**src/rtl/pe_rx_nic.sv**
```systemverilog
// PE-side ejection port: header check, good packets queued to the core; PE_RX_TIMESTAMP_EN adds out_ts.
// One-cycle accept-to-out_valid latency; pero is registered and drops the cycle after the FIFO fills.
module pe_rx_nic #(
    parameter int          PACKET_SIZE = 64,
    parameter logic [15:0] NODE_ID     = 16'h0000,
    parameter int          DEPTH       = 4,
    parameter int          CNT_W       = 16
) (
    input  logic                   clk,
    input  logic                   reset,
    input  logic                   peso,
    input  logic [PACKET_SIZE-1:0] pedo,
    output logic                   pero,
    output logic                   out_valid,
    output logic [PACKET_SIZE-1:0] out_data,
    input  logic                   out_ready,
    output logic [CNT_W-1:0]       rx_cnt,
    output logic [CNT_W-1:0]       err_cnt,
    output logic                   err
`ifdef PE_RX_TIMESTAMP_EN
    ,
    output logic [31:0]            out_ts
`endif
);
    localparam int PTR_W = $clog2(DEPTH);
    localparam int CNT_FW = $clog2(DEPTH) + 1;
    localparam logic [CNT_FW-1:0] FULL = CNT_FW'(DEPTH);

    logic [PACKET_SIZE-1:0] mem_q [DEPTH];
    logic [PTR_W-1:0]       wr_ptr_q, wr_ptr_d, rd_ptr_q, rd_ptr_d;
    logic [CNT_FW-1:0]      count_q, count_d;
    logic                   pero_q, pero_d;
    logic [CNT_W-1:0]       rx_cnt_q, rx_cnt_d, err_cnt_q, err_cnt_d;
    logic                   err_q, err_d;
    logic                   xfer, hdr_ok, push, drop, pop;
`ifdef PE_RX_TIMESTAMP_EN
    logic [31:0]            ts_mem_q [DEPTH];
    logic [31:0]            ts_q, ts_d;
`endif

    always_comb begin
        xfer   = peso && pero_q;
        // Hops are shifted right at every router, so an ejected packet must carry zero hops.
        hdr_ok = (pedo[15:0] == NODE_ID) && (pedo[39:36] == 4'h0) && (pedo[35:32] == 4'h0);
        push   = xfer && hdr_ok;
        drop   = xfer && !hdr_ok;
        pop    = (count_q != '0) && out_ready;

        wr_ptr_d = push ? wr_ptr_q + PTR_W'(1) : wr_ptr_q;
        rd_ptr_d = pop ? rd_ptr_q + PTR_W'(1) : rd_ptr_q;

        count_d = count_q;
        if (push && !pop)
            count_d = count_q + CNT_FW'(1);
        else if (!push && pop)
            count_d = count_q - CNT_FW'(1);
        pero_d = (count_d < FULL);

        rx_cnt_d = rx_cnt_q;
        if (push && (rx_cnt_q != '1))
            rx_cnt_d = rx_cnt_q + CNT_W'(1);
        err_cnt_d = err_cnt_q;
        if (drop && (err_cnt_q != '1))
            err_cnt_d = err_cnt_q + CNT_W'(1);
        err_d = err_q || drop;
`ifdef PE_RX_TIMESTAMP_EN
        ts_d = ts_q + 32'd1;
`endif
    end

    always_ff @(posedge clk or posedge reset) begin
        if (reset) begin
            wr_ptr_q  <= '0;
            rd_ptr_q  <= '0;
            count_q   <= '0;
            pero_q    <= 1'b0;
            rx_cnt_q  <= '0;
            err_cnt_q <= '0;
            err_q     <= 1'b0;
`ifdef PE_RX_TIMESTAMP_EN
            ts_q      <= '0;
`endif
        end else begin
            wr_ptr_q  <= wr_ptr_d;
            rd_ptr_q  <= rd_ptr_d;
            count_q   <= count_d;
            pero_q    <= pero_d;
            rx_cnt_q  <= rx_cnt_d;
            err_cnt_q <= err_cnt_d;
            err_q     <= err_d;
`ifdef PE_RX_TIMESTAMP_EN
            ts_q      <= ts_d;
`endif
        end
    end

    // Storage needs no reset: count gates every read.
    always_ff @(posedge clk) begin
        if (push) begin
            mem_q[wr_ptr_q]    <= pedo;
`ifdef PE_RX_TIMESTAMP_EN
            ts_mem_q[wr_ptr_q] <= ts_q;
`endif
        end
    end

    assign pero      = pero_q;
    assign out_valid = (count_q != '0);
    assign out_data  = mem_q[rd_ptr_q];
    assign rx_cnt    = rx_cnt_q;
    assign err_cnt   = err_cnt_q;
    assign err       = err_q;
`ifdef PE_RX_TIMESTAMP_EN
    assign out_ts    = ts_mem_q[rd_ptr_q];
`endif
endmodule

```
**config.mk**
```make
export PLATFORM = asap7
export DESIGN_NAME = pe_rx_nic
export DESIGN_NICKNAME = d
export VERILOG_FILES = /design/src/rtl/pe_rx_nic.sv
export SDC_FILE = /design/constraint.sdc
export NUM_CORES = 1
export LEC_CHECK = 0
export CAP_MARGIN = 30
export CELL_PAD_IN_SITES_DETAIL_PLACEMENT = 0
export CELL_PAD_IN_SITES_GLOBAL_PLACEMENT = 1
export CORE_MARGIN = 0.75
export CORE_UTILIZATION = 46
export CORNER = TC
export DETAILED_ROUTE_END_ITERATION = 10
export DONT_BUFFER_PORTS = 1
export HOLD_SLACK_MARGIN = 10.0
export PLACE_DENSITY_LB_ADDON = 0.08
export SYNTH_ARGS = -nofsm -noshare
export SYNTH_HDL_FRONTEND = slang
export SYNTH_SLANG_ARGS = --single-unit
```
**constraint.sdc**
```tcl
# times in ps, capacitances in fF
create_clock -name clk -period 289 [get_ports clk]
set_input_delay 28.9 -clock clk [delete_from_list [all_inputs] [get_ports clk]]
set_output_delay 28.9 -clock clk [all_outputs]
set_load 1 [all_outputs]
```
# Yosys cells after proc, flatten, opt, wreduce, memory -nomap -nowiden
# Memory sizes are Yosys's and may differ from the RTL's.
# Cells that the tools add are included.
[totals]
in_bits = 68
ramBits = 256
register_bits = 41
elab_cells = 39
out_inout_bits = 99
memories = 1
[mem_list]
columns = ["memory", "depth", "word_bits", "rd", "rd_ports_with_merged_regs", "wr", "line_no", "rtl"]
rows = [
  ["mem_q", 4, 64, 1, 0, 1, "29", "logic [PACKET_SIZE-1:0] mem_q [DEPTH];"],
]
[classes]
reduce_logical = 18
add_sub_neg = 6
magnitude_cmp = 1
n_mux = 4
n_eq_ne = 2
[ops]
columns = ["operator", "count"]
rows = [
  ["16-bit by 1-bit adder with 16-bit output, second input constant", 2],
  ["16-bit inequality test, second input constant", 2],
  ["16-bit logical NOT", 1],
  ["1-bit logical AND", 10],
  ["4-bit logical NOT", 2],
  ["3-bit two-way mux", 2],
  ["2-bit by 1-bit adder with 2-bit output, second input constant", 2],
  ["3-bit by 1-bit adder with 3-bit output, second input constant", 1],
  ["1-bit logical NOT", 3],
  ["3-bit < comparator, second input constant", 1],
  ["3-bit nonzero test", 1],
  ["3-bit by 1-bit subtractor with 3-bit output, second input constant", 1],
  ["1-bit two-way mux", 2],
  ["1-bit logical OR", 1],
]

# Logic depth before layout (Yosys ltp)
# Gate-level depths: netlist (run 1).
[logic_depth]
ltp_word = 9
depth_mapped = 7
mapped_depth_nobuf = 5

# Worst setup path before layout (run 1)
# No wires, ideal clock.
[synth_path]
path_type = "flip-flop to flip-flop"
from = "register err_cnt_q[4] (netlist: err_cnt[4])"
to = "register err_cnt_q[1] (netlist: err_cnt[1])"
path_slack_ps = 0.1
n_path_buf = 1
stages_incl_launch_ff = 7
setup_time_ps = 18.9
synth_period_minus_slack_ps = 288.9
required_time_ps = 270.1
arrival_ps = 270.0
cell_sequence = "DFFASRHQNx1 OR4x1 OR4x1 OR2x2 BUFx2 AND3x1 XNOR2x2"
[synth_via]
elab_chain_len = 2
[synth_lines]
columns = ["element", "line_no", "rtl"]
rows = [
  ["start: declaration", "33", "logic [CNT_W-1:0] rx_cnt_q, rx_cnt_d, err_cnt_q, err_cnt_d;"],
  ["start signal: assignment", "89", "err_cnt_q <= err_cnt_d;"],
  ["16-bit inequality test", "63", "if (drop && (err_cnt_q != '1))"],
  ["1-bit logical AND", "63", ""],
]
# No other way between the ends.
# A chain may end at the register's enable or synchronous reset.

# Final worst setup path (run 1)
[layout_path]
from = "register rd_ptr_q[1]"
to = "output port out_data[21]"
[layout_via]
elab_chain_len = 1
[layout_lines]
columns = ["element", "line_no", "rtl"]
rows = [
  ["start: declaration", "30", "logic [PTR_W-1:0] wr_ptr_q, wr_ptr_d, rd_ptr_q, rd_ptr_d;"],
  ["start signal: assignment", "85", "rd_ptr_q <= rd_ptr_d;"],
  ["memory read 4 x 64 bit", "n/a", ""],
  ["end: declaration", "15", "output logic [PACKET_SIZE-1:0] out_data,"],
]
# No other way between the ends.

==> out/metrics.cfg, run 1 <==
[logic_synthesis]
yosysSeqAreaShare_pct = 47.4
synth.distinct_cells = 32
yosys_warnings = 1
yosys.area_share.simple_pct = 22.5
synth_seq_cells = 297
synth-xor-area-share_pct = 2.63
synth-compound-area-share_pct = 19.9
synthAdderAreaFrac_pct = 0
synth_comb_area_leader = simple AND/OR/NAND/NOR gates
synth.avg_cell_area_um2 = 0.136
synth_area_um2 = 190
netlist_instances = 1393

[clock_network]
clock_sinks = 297
clock_path_buffers = 3
htreeDepth = 2
clk_latency_ps = 98
cts.clk_slew.worst_paths_ps = 16
cts_tree = done
root_buffer = BUFx4
numCtsBuffers = 38

[route]
drcViolationCount = 0
routed.top_layer = M5
drt-pass1-iter-count = 4
drtIter0Drc = 169
wl_m2_um = 1810
route.vias.total = 13100
ant_nets = 0
viasPerCell = 6.86
wl_m4_um = 308
wl_m3_um = 2070
wire_per_inst_um = 2.25
wl_um = 4320

[worst_setup_path]
cp-endpoint = out_data[21]
crit_type = flip-flop to output port
timing.rr.start = pero
worstPathCellList = INVx2 -> BUFx16f -> OA211x2 -> AO21x1
cp_max_fo = 32
path_depth = 4
r2r_cells = 6
arrival_ps = 322
r2r_end = mem_q[2][43]
crit_slowest_cell = DFFASRHQNx1
crit_family = compound AO/OA/AOI/OAI gates
crit_buf_inv = 2
crit_required_ps = 260
cp-start-kind = flip-flop
r2r_slack_ps = -21
crit_start = rd_ptr_q[1]
slowest_delay_ps = 63
end_kind = output port

[timing]
worst_slack_ps = -61.8
max_freq_mhz = 2850
setup_tns_ps = -4142
rsz0062_at_grt = yes
layout_min_cycle_time_ps = 351
drv_slew = 0
timing.slew.headroom_pct = 40.9
fin_crit_sh_pct = 121
setup_viol = 225
finalClockSkew_ps = 6.74
finalHoldViolCount = 0
worst_pin_slew_ps = 189

[pwr]
powerDensity_mw_per_mm2 = 15300
peakVddDrop_mv = 5.98
clkPwrFrac_pct = 27.0
swShare_pct = 31.7
p_switching_w = 0.00117
leakage_nw = 260
combinationalPowerShare_pct = 39.0
intPower_w = 0.00252
seq_power_share_pct = 34.0

[floorplan]
dieArea_um2 = 476
rows = 75
core_um2 = 411
ios = 167
start_util_pct = 46.2
chipHeight_um = 21.8
die-width_um = 21.8

[final_layout]
area_growth_pct = 26.9
final_nets = 1808
layout_common_cells = DFFHQNx1 (256), BUFx2 (233), OA21x2 (162)
final_common_cell = DFFHQNx1
antenna_cells = 0
layout-drive-gt1-share_pct = 49.3
utilization_pct = 58.7
postLayoutCellArea_um2 = 241

[grt]
overflow = 0
grt_start_max_net_pins = 66
grt_pass1_vias = 12200
grt_pass1_wl_um = 6150
gr-usage-all-layers_pct = 9.85

[placed_design]
place_congestion = 0.542
pre_cts_ws_ps = -11.9
hpwl_um = 2360
place_area_um2 = 196
portBuffers = 0

[job]
drv_cap = 0

[hold_path]
hp-class = input port to async pin

[outcome]
violations = negative setup slack
status = complete, but fails checks

==> worst min-delay path by stage <==
stage                     cells past startpoint      start      endpoint
after global placement                        1   pedo[48]  mem_q[1][48]
after CTS                                     5   pedo[11]    count_q[1]
after floorplan                               1   pedo[16]  mem_q[0][16]
after global routing                          5  out_ready    count_q[1]
after detailed placement                      1   pedo[48]  mem_q[1][48]
final                                         5      reset           err
==> timing repair <==
item                       in CTS  in global routing
resized for setup              46                198
setup endpoints to repair      65                202
hold buffers                  219                  3
setup buffers                   2                 16
pin swaps                       6                 40
hold endpoints to repair      214                  2
cloned                          9                 36
==> cell usage after synthesis <==
library cell / instances / area, um2
AO21x1: 91 / 7.96
AOI221x1: 1 / 0.204
OR3x1: 10 / 0.875
AO31x2: 1 / 0.233
NAND2x1: 228 / 19.9
XNOR2x1: 2 / 0.350
AND5x1: 2 / 0.233
OAI21x1: 41 / 4.78
OR4x1: 26 / 2.65
BUFx4f: 18 / 2.10
DFFASRHQNx1: 41 / 15.5
AND4x1: 8 / 0.816
BUFx12f: 2 / 0.525
XNOR2x2: 29 / 4.65
OA31x2: 1 / 0.219
OR5x1: 7 / 0.816
INVx1: 131 / 5.73
AO221x1: 1 / 0.146
BUFx6f: 8 / 1.17
OA21x2: 162 / 16.5
DFFHQNx1: 256 / 74.6
BUFx3: 10 / 0.875
NOR2x1: 87 / 7.61
BUFx2: 53 / 3.86
AND2x2: 51 / 4.46
OA211x2: 64 / 7.46
OR2x2: 48 / 4.20
TIEHIx1: 1 / 0.0437
NAND3x1: 1 / 0.160
NOR3x1: 2 / 0.321
AOI21x1: 3 / 0.350
AND3x1: 7 / 0.612
==> kinds of logic after synthesis <==
family          after synthesis
xor+xnor                     31
other cells                   1
compound gates              365
simple gates                477
flops                       297
buf+inv                     222
==> sequential cells by signal, indices dropped and copies added (netlist names) <==
register and count:
wr_ptr_q 2, rx_cnt 16, pero 1, count_q 3, mem_q 256, err 1, rd_ptr_q 2, err_cnt 16
==> stage by stage <==
step	hold slack, ps	total power, W	std cells
4_1_cts	10.1	0.00370	1860
5_1_grt	12.0	0.00383	1914
2_1_floorplan	39.7	0.00232	1433
6_report	14.0	0.00369	1914
3_5_place_dp	40.1	0.00251	1566
3_3_place_gp	40.0	0.00251	1566
==> power by group through the flow <==
stage	sequential [W]	combinational [W]	clock (W)
3_5_place_dp	0.00129	0.00122	0
2_1_floorplan	0.00130	0.00103	0
6_report	0.00125	0.00144	0.000998
4_1_cts	0.00126	0.00143	0.00101
3_3_place_gp	0.00129	0.00122	0
5_1_grt	0.00125	0.00152	0.00106
==> layer usage <==
metal  up-vias  GRT usage (%)
M3         538           19.2
M5           0           2.47
M4         152           2.98
M6           0              0
M7           -              0
M2        7263           23.6
M1        5178              -
==> cell type report <==
class | count | area [um2]
fillers | 2198 | 170
multi-input cells | 873 | 91.1
flip-flops and latches | 297 | 90.2
repair buffers | 358 | 38.9
clock buffers | 63 | 8.97
inverters | 131 | 5.77
well taps | 150 | 4.37
tie cells | 41 | 1.79
clock inverters | 1 | 0.0437
==> worst reg2reg max path, stage delays in order, from the launching register on <==
cell         delay, ps
DFFASRHQNx1         63
OR4x1               52
OR5x2               77
BUFx6f              31
BUFx16f             22
NAND2x2             27
OA21x2              23
Power figures use the tool's default switching activity.
==> inputs of run 2 (changes only) <==
==> constraint.sdc (replaced) <==
# times in ps, capacitances in fF
create_clock -name clk -period 289 [get_ports clk]
set_input_delay 14.45 -clock clk [delete_from_list [all_inputs] [get_ports clk]]
set_output_delay 14.45 -clock clk [all_outputs]
set_load 1 [all_outputs]
==> out/metrics.cfg, run 2 (synthesis results as in run 1) <==
[clock_network]
cts.clk_slew.worst_paths_ps = 15  ; was 16 ps
clock_sinks = 297  ; unchanged
clk_latency_ps = 98  ; about the same
clock_path_buffers = 3  ; unchanged
cts_tree = done  ; unchanged
root_buffer = BUFx4  ; unchanged
numCtsBuffers = 38  ; unchanged
htreeDepth = 2  ; unchanged

[final_layout]
layout-drive-gt1-share_pct = 45.2  ; was 49.3%
final_common_cell = BUFx2  ; was DFFHQNx1
antenna_cells = 0  ; unchanged
top_register = mem_q  ; unchanged
fillCellCount = 2224  ; was 2198
largest_reg_flops = 256  ; unchanged
postLayoutCellArea_um2 = 232  ; was 241 um2
area_growth_pct = 21.8  ; was 26.9%
layout_common_cells = BUFx2 (288), DFFHQNx1 (256), NAND2x1 (220)  ; was DFFHQNx1 (256), BUFx2 (233), OA21x2 (162)
final_nets = 1817  ; was 1808

[timing]
max_freq_mhz = 3090  ; was 2850 MHz
drv_slew = 0  ; unchanged
finalClockSkew_ps = 6.35  ; was 6.74 ps
layout_min_cycle_time_ps = 323  ; was 351 ps
worst_pin_slew_ps = 183  ; was 189 ps
timing.slew.headroom_pct = 42.7  ; was 40.9%
fin_crit_sh_pct = 112  ; was 121%
hold-worst-slack_ps = 17.2  ; was 14.0 ps
worst_slack_ps = -34.2  ; was -61.8 ps
setup_viol = 64  ; was 225
finalHoldViolCount = 0  ; unchanged
rsz0062_at_grt = yes  ; unchanged

[worst_setup_path]
crit_required_ps = 275  ; was 260 ps
crit_type = flip-flop to output port  ; unchanged
cpMostUsedCell = BUFx6f
crit_slowest_cell = DFFASRHQNx1  ; unchanged
crit_family = buffers and inverters  ; was compound AO/OA/AOI/OAI gates
cp-start-kind = flip-flop  ; unchanged
crit_buf_inv = 3  ; was 2
end_kind = output port  ; unchanged
slowest_delay_ps = 59  ; was 63 ps
arrival_ps = 309  ; was 322 ps
worstPathCellList = BUFx6f -> BUFx6f -> BUFx12f -> NAND2x1 -> OA211x2 -> AO21x1  ; was INVx2 -> BUFx16f -> OA211x2 -> AO21x1
r2r_slack_ps = 2  ; was -21 ps
cp_max_fo = 16  ; was 32

[hold_path]
hp-class = input port to flip-flop  ; was input port to async pin

[route]
drt-pass1-iter-count = 4  ; unchanged
wl_um = 4000  ; was 4320 um
drcViolationCount = 0  ; unchanged
drtIter0Drc = 178  ; was 169
viasPerCell = 6.77  ; was 6.86
ant_nets = 0  ; unchanged
route.vias.total = 13000  ; was 13100
wire_per_inst_um = 2.08  ; was 2.25 um

[grt]
overflow = 0  ; unchanged
grt_start_max_net_pins = 66  ; unchanged
grt_pass1_vias = 12200  ; about the same
gr-usage-all-layers_pct = 9.81  ; was 9.85%
grt_pass1_wl_um = 6090  ; was 6150 um

[outcome]
violations = negative setup slack  ; unchanged
status = complete, but fails checks  ; unchanged

[floorplan]
chipHeight_um = 21.8  ; unchanged
dieArea_um2 = 476  ; unchanged
rows = 75  ; unchanged
ios = 167  ; unchanged
start_util_pct = 46.2  ; unchanged
core_um2 = 411  ; unchanged
die-width_um = 21.8  ; unchanged

[pwr]
peakVddDrop_mv = 6.46  ; was 5.98 mV
powerDensity_mw_per_mm2 = 16200  ; was 15300 mW/mm2
leakage_nw = 227  ; was 260 nW

[placed_design]
place_congestion = 0.549  ; was 0.542
hpwl_um = 2350  ; was 2360 um
place_area_um2 = 196  ; about the same
portBuffers = 0  ; unchanged

[job]
drv_cap = 0  ; unchanged

-- run 2: cell count changes in the layout (fill, tap and decap cells not counted), sizes merged --
cell     delta
BUF        +11
CKINVDC     +1
INV         +1
-- run 2: worst paths after layout --
path,start,end,depth (start not counted)
setup / recovery,rd_ptr_q[0],out_data[38],6
hold / removal,pedo[31],mem_q[2][31],6
setup reg to reg,pero,mem_q[0][32],6
hold reg to reg,mem_q[2][9],mem_q[2][9],1
max in group asynchronous,reset,rx_cnt[2],6
min in group asynchronous,reset,err_cnt[15],6
-- run 2: area by class of cell --
class | instances | area [um2] | area share [%]
clock inverter | 3 | 0.437 | 0.189
tap | 150 | 4.37 | 1.89
multi-input combinational | 873 | 86.2 | 37.2
clock buffer | 65 | 8.76 | 3.78
tie | 41 | 1.79 | 0.775
inverter | 131 | 5.86 | 2.53
sequential | 297 | 90.2 | 39.0
timing repair buffer | 367 | 34.0 | 14.7
-- run 2: metal layers --
| layer | part of all wire [%] | GRT usage, % | routed length, um | vias up |
|---|---|---|---|---|
| M1 | - | - | - | 5200 |
| M2 | 42 | 23.0 | 1680 | 7146 |
| M3 | 47 | 19.3 | 1860 | 530 |
| M4 | 7.8 | 3.39 | 311 | 164 |
| M5 | 3.6 | 2.45 | 145 | 0 |
| M6 | 0 | 0 | 0 | 0 |
| M7 | 0 | 0 | 0 | - |
-- run 2: repair_timing --
item | in CTS | in global routing
pin swaps | 0 | 9
endpoints found under the hold margin | 225 | 18
setup buffers | 3 | 4
setup endpoints to repair | 64 | 114
cloned | 10 | 9
hold buffers | 260 | 10
gates resized for setup | 50 | 31
-- run 2: per-stage QoR --
stage	util (%)	setup WS, ps	total power (W)	cells	TNS (ps)
after CTS	55.4	-36.5	0.00372	1904	-2051
after detailed placement	47.7	4.49	0.00250	1563	0
final	56.3	-34.2	0.00375	1927	-1833
after global placement	47.7	7.46	0.00250	1563	0
after floorplan	-	0.116	0.00232	1433	0
after global routing	56.3	-50.2	0.00389	1927	-2965
-- run 2: worst reg2reg max path, stage delays in order (launching register included) --
cell and delay [ps]:
DFFASRHQNx1 60, OR4x1 53, OR5x1 56, BUFx6f 28, BUFx12f 27, BUFx4f 34
AND2x2 21
-- run 2: power by group --
group / internal, W / switching [W]
logic: 0.000773 / 0.000731
registers: 0.00123 / 0.0000259
clock network: 0.000549 / 0.000439
==> inputs of run 3 (changes only) <==
--- a/config.mk
+++ b/config.mk
@@ -5,6 +5,7 @@
 export SDC_FILE = /design/constraint.sdc
 export NUM_CORES = 1
 export LEC_CHECK = 0
+export ABC_AREA = 1
 export CAP_MARGIN = 30
 export CELL_PAD_IN_SITES_DETAIL_PLACEMENT = 0
 export CELL_PAD_IN_SITES_GLOBAL_PLACEMENT = 1
==> out/metrics.cfg, run 3 <==
[worst_setup_path]
timing.rr.start = wr_ptr_q[0]  ; was pero
r2r_end = mem_q[0][0]  ; was mem_q[0][32]
crit_buf_inv = 3  ; unchanged
cp_max_fo = 11  ; was 16
crit_family = buffers and inverters  ; unchanged
r2r_slack_ps = 0.9  ; was 2 ps
cpMostUsedCell = AO21x1  ; was BUFx6f
crit_required_ps = 275  ; about the same
worstPathCellList = BUFx3 -> INVx6 -> BUFx12f -> AO21x1 -> AO21x1 -> NAND2x1  ; was BUFx6f -> BUFx6f -> BUFx12f -> NAND2x1 -> OA211x2 -> AO21x1
cp-start-kind = flip-flop  ; unchanged
crit_type = flip-flop to output port  ; unchanged
end_kind = output port  ; unchanged
r2r_cells = 5  ; was 6
arrival_ps = 308  ; was 309 ps
slowest_delay_ps = 59  ; about the same
crit_slowest_cell = DFFASRHQNx1  ; unchanged

[final_layout]
area_growth_pct = 22.9  ; was 21.8%
layout_common_cells = BUFx2 (369), AO21x1 (297), DFFHQNx1 (256)  ; was BUFx2 (288), DFFHQNx1 (256), NAND2x1 (220)
layout-drive-gt1-share_pct = 31.8  ; was 45.2%
final_common_cell = BUFx2  ; unchanged
antenna_cells = 0  ; unchanged
largest_reg_flops = 256  ; unchanged
final_nets = 1927  ; was 1817
top_register = mem_q  ; unchanged
postLayoutCellArea_um2 = 240  ; was 232 um2

[route]
wl_m2_um = 1790  ; was 1680 um
drtIter0Drc = 239  ; was 178
wl_um = 4410  ; was 4000 um
drcViolationCount = 0  ; unchanged
wl_m3_um = 2110  ; was 1860 um
viasPerCell = 6.80  ; was 6.77
wl_m4_um = 381  ; was 311 um
drt-pass1-iter-count = 4  ; unchanged
wire_per_inst_um = 2.17  ; was 2.08 um
ant_nets = 0  ; unchanged
route.vias.total = 13800  ; was 13000

[timing]
layout_min_cycle_time_ps = 323  ; about the same
fin_crit_sh_pct = 112  ; about the same
hold-worst-slack_ps = 11.9  ; was 17.2 ps
rsz0062_at_grt = yes  ; unchanged
setup_viol = 64  ; unchanged
drv_slew = 0  ; unchanged
max_freq_mhz = 3100  ; was 3090 MHz
finalHoldViolCount = 0  ; unchanged
worst_pin_slew_ps = 185  ; was 183 ps
timing.slew.headroom_pct = 42.1  ; was 42.7%
finalClockSkew_ps = 6.43  ; was 6.35 ps
setup_tns_ps = -1894  ; was -1833 ps
worst_slack_ps = -33.6  ; was -34.2 ps

[floorplan]
ios = 167  ; unchanged
core_um2 = 422  ; was 411 um2
dieArea_um2 = 489  ; was 476 um2
start_util_pct = 46.3  ; was 46.2%
die-width_um = 22.1  ; was 21.8 um
chipHeight_um = 22.1  ; was 21.8 um
rows = 76  ; was 75

[pwr]
powerDensity_mw_per_mm2 = 15800  ; was 16200 mW/mm2
leakage_nw = 225  ; was 227 nW
p_switching_w = 0.00124  ; was 0.00120 W
combinationalPowerShare_pct = 40.0  ; was 40.1%
intPower_w = 0.00256  ; was 0.00255 W
peakVddDrop_mv = 6.46  ; about the same
seq_power_share_pct = 32.6  ; was 33.5%
swShare_pct = 32.7  ; was 31.9%
clkPwrFrac_pct = 27.4  ; was 26.4%

[logic_synthesis]
synth_top_area_share_pct = 38.2  ; was 39.3%
yosysTopAreaCell = DFFHQNx1  ; unchanged
ys.flop_type = DFFHQNx1  ; unchanged
synthTopCellsByArea = DFFHQNx1 (38%), AO21x1 (13%), OAI21x1 (8.6%), NOR2x1 (8.1%), DFFASRHQNx1 (7.9%)  ; was DFFHQNx1 (39%), NAND2x1 (10%), OA21x2 (8.7%), DFFASRHQNx1 (8.2%), AO21x1 (4.2%)
yosysSeqAreaShare_pct = 46.1  ; was 47.4%
yosys_warnings = 1  ; unchanged
async_reset_ff_share_pct = 13.8  ; unchanged
netlist_instances = 1430  ; was 1393
synth_seq_cells = 297  ; unchanged
synth_common_cells = AO21x1 (297), DFFHQNx1 (256), NOR2x1 (180)  ; was DFFHQNx1 (256), NAND2x1 (228), OA21x2 (162)
synth.distinct_cells = 32  ; unchanged
synth_area_um2 = 196  ; was 190 um2
yosysMostFrequentCell = AO21x1  ; was DFFHQNx1
synth.avg_cell_area_um2 = 0.137  ; was 0.136 um2

[hold_path]
whs_endpoint = rx_cnt[14]  ; was mem_q[2][31]
worst_hold_path.num_cells = 8  ; was 6
hold_start = pedo[39]  ; was pedo[31]
hp-class = input port to flip-flop  ; unchanged

[grt]
grt_pass1_wl_um = 6770  ; was 6090 um
grt_pass1_vias = 13100  ; was 12200
grt_start_max_net_pins = 65  ; was 66
overflow = 0  ; unchanged
gr-usage-all-layers_pct = 10.9  ; was 9.81%

[clock_network]
clock_path_buffers = 3  ; unchanged
cts.clk_slew.worst_paths_ps = 16  ; was 15 ps
root_buffer = BUFx4  ; unchanged
htreeDepth = 2  ; unchanged
numCtsBuffers = 38  ; unchanged
clk_latency_ps = 100  ; was 98 ps
clock_sinks = 297  ; unchanged
cts_tree = done  ; unchanged

[outcome]
violations = negative setup slack  ; unchanged
status = complete, but fails checks  ; unchanged

[placed_design]
hpwl_um = 2500  ; was 2350 um
portBuffers = 0  ; unchanged
place_congestion = 0.531  ; was 0.549
place_area_um2 = 199  ; was 196 um2

[job]
drv_cap = 0  ; unchanged

-- run 3: cells by family (layout without fill, tap and decap cells) --
logic type	after synthesis	in the layout	share of synthesized area, %
compound gates	456	456	22.8
xor+xnor	27	27	2.21
buf+inv	202	616	7.78
simple gates	447	447	21.1
flops	297	297	46.1
other cells	1	41	0.0224
-- run 3: worst reg2reg max path: cells and delay by family (launching register included) --
family                 cells  stage delay [ps]
buffers and inverters      2              121
AND/OR/NAND/NOR            3               74
flip-flops                 1               77
-- run 3: final cells by class --
cell class,instances,area (um2)
fill,2245,182
multi-input combinational,930,90.5
sequential,297,90.2
timing repair buffer,452,39.4
clock buffer,62,9.20
inverter,97,4.64
tap,152,4.43
tie,41,1.79
clock inverter,3,0.219
timing repair inverter,2,0.175
-- run 3: stage by stage --
| step | setup slack [ps] | power, W | util, % | std cells |
|---|---|---|---|---|
| floorplan | -2.16 | 0.00233 | - | 1470 |
| global placement | 1.81 | 0.00251 | 47.2 | 1580 |
| detailed placement | 0.394 | 0.00251 | 47.2 | 1580 |
| CTS | -37.0 | 0.00380 | 56.1 | 1996 |
| global route | -53.4 | 0.00394 | 57.0 | 2036 |
| finish | -33.6 | 0.00380 | 57.0 | 2036 |
-- run 3: timing repair --
action / 4_1_cts / 5_1_grt
gates cloned: 10 / 3
pin swaps: 84 / 41
endpoints found under the hold margin: 242 / 53
hold buffers: 334 / 26
resized for setup: 38 / 15
setup buffers: 7 / 12
endpoints found under the setup margin: 135 / 236
-- run 3: how the worst max path moves through the flow --
| stage | slack [ps] | to | start | cells past startpoint |
|---|---|---|---|---|
| 6_report | -34 | out_data[38] | rd_ptr_q[1] | 6 |
| 5_1_grt | -53 | out_data[15] | rd_ptr_q[1] | 6 |
| 4_1_cts | -37 | out_data[19] | rd_ptr_q[1] | 7 |
| 3_5_place_dp | 0.4 | err_cnt[5] | err_cnt[1] | 8 |
| 3_3_place_gp | 2 | err_cnt[5] | err_cnt[1] | 8 |
| 2_1_floorplan | -2 | err_cnt[10] | err_cnt[0] | 7 |
-- run 3: power by group through the flow --
stage / clock network, W / registers (W) / logic, W
final: 0.00104 / 0.00124 / 0.00152
after global routing: 0.00110 / 0.00124 / 0.00160
after CTS: 0.00105 / 0.00124 / 0.00151
after detailed placement: 0 / 0.00128 / 0.00123
after global placement: 0 / 0.00128 / 0.00123
after floorplan: 0 / 0.00128 / 0.00106
-- run 3: layer usage --
| layer | vias up | share of wire (%) | global-route usage (%) |
|---|---|---|---|
| M1 | 5521 | - | - |
| M2 | 7535 | 41 | 25.6 |
| M3 | 648 | 48 | 21.8 |
| M4 | 143 | 8.6 | 3.23 |
| M5 | 0 | 2.9 | 2.54 |
| M6 | 0 | 0 | 0 |
| M7 | - | 0 | 0 |
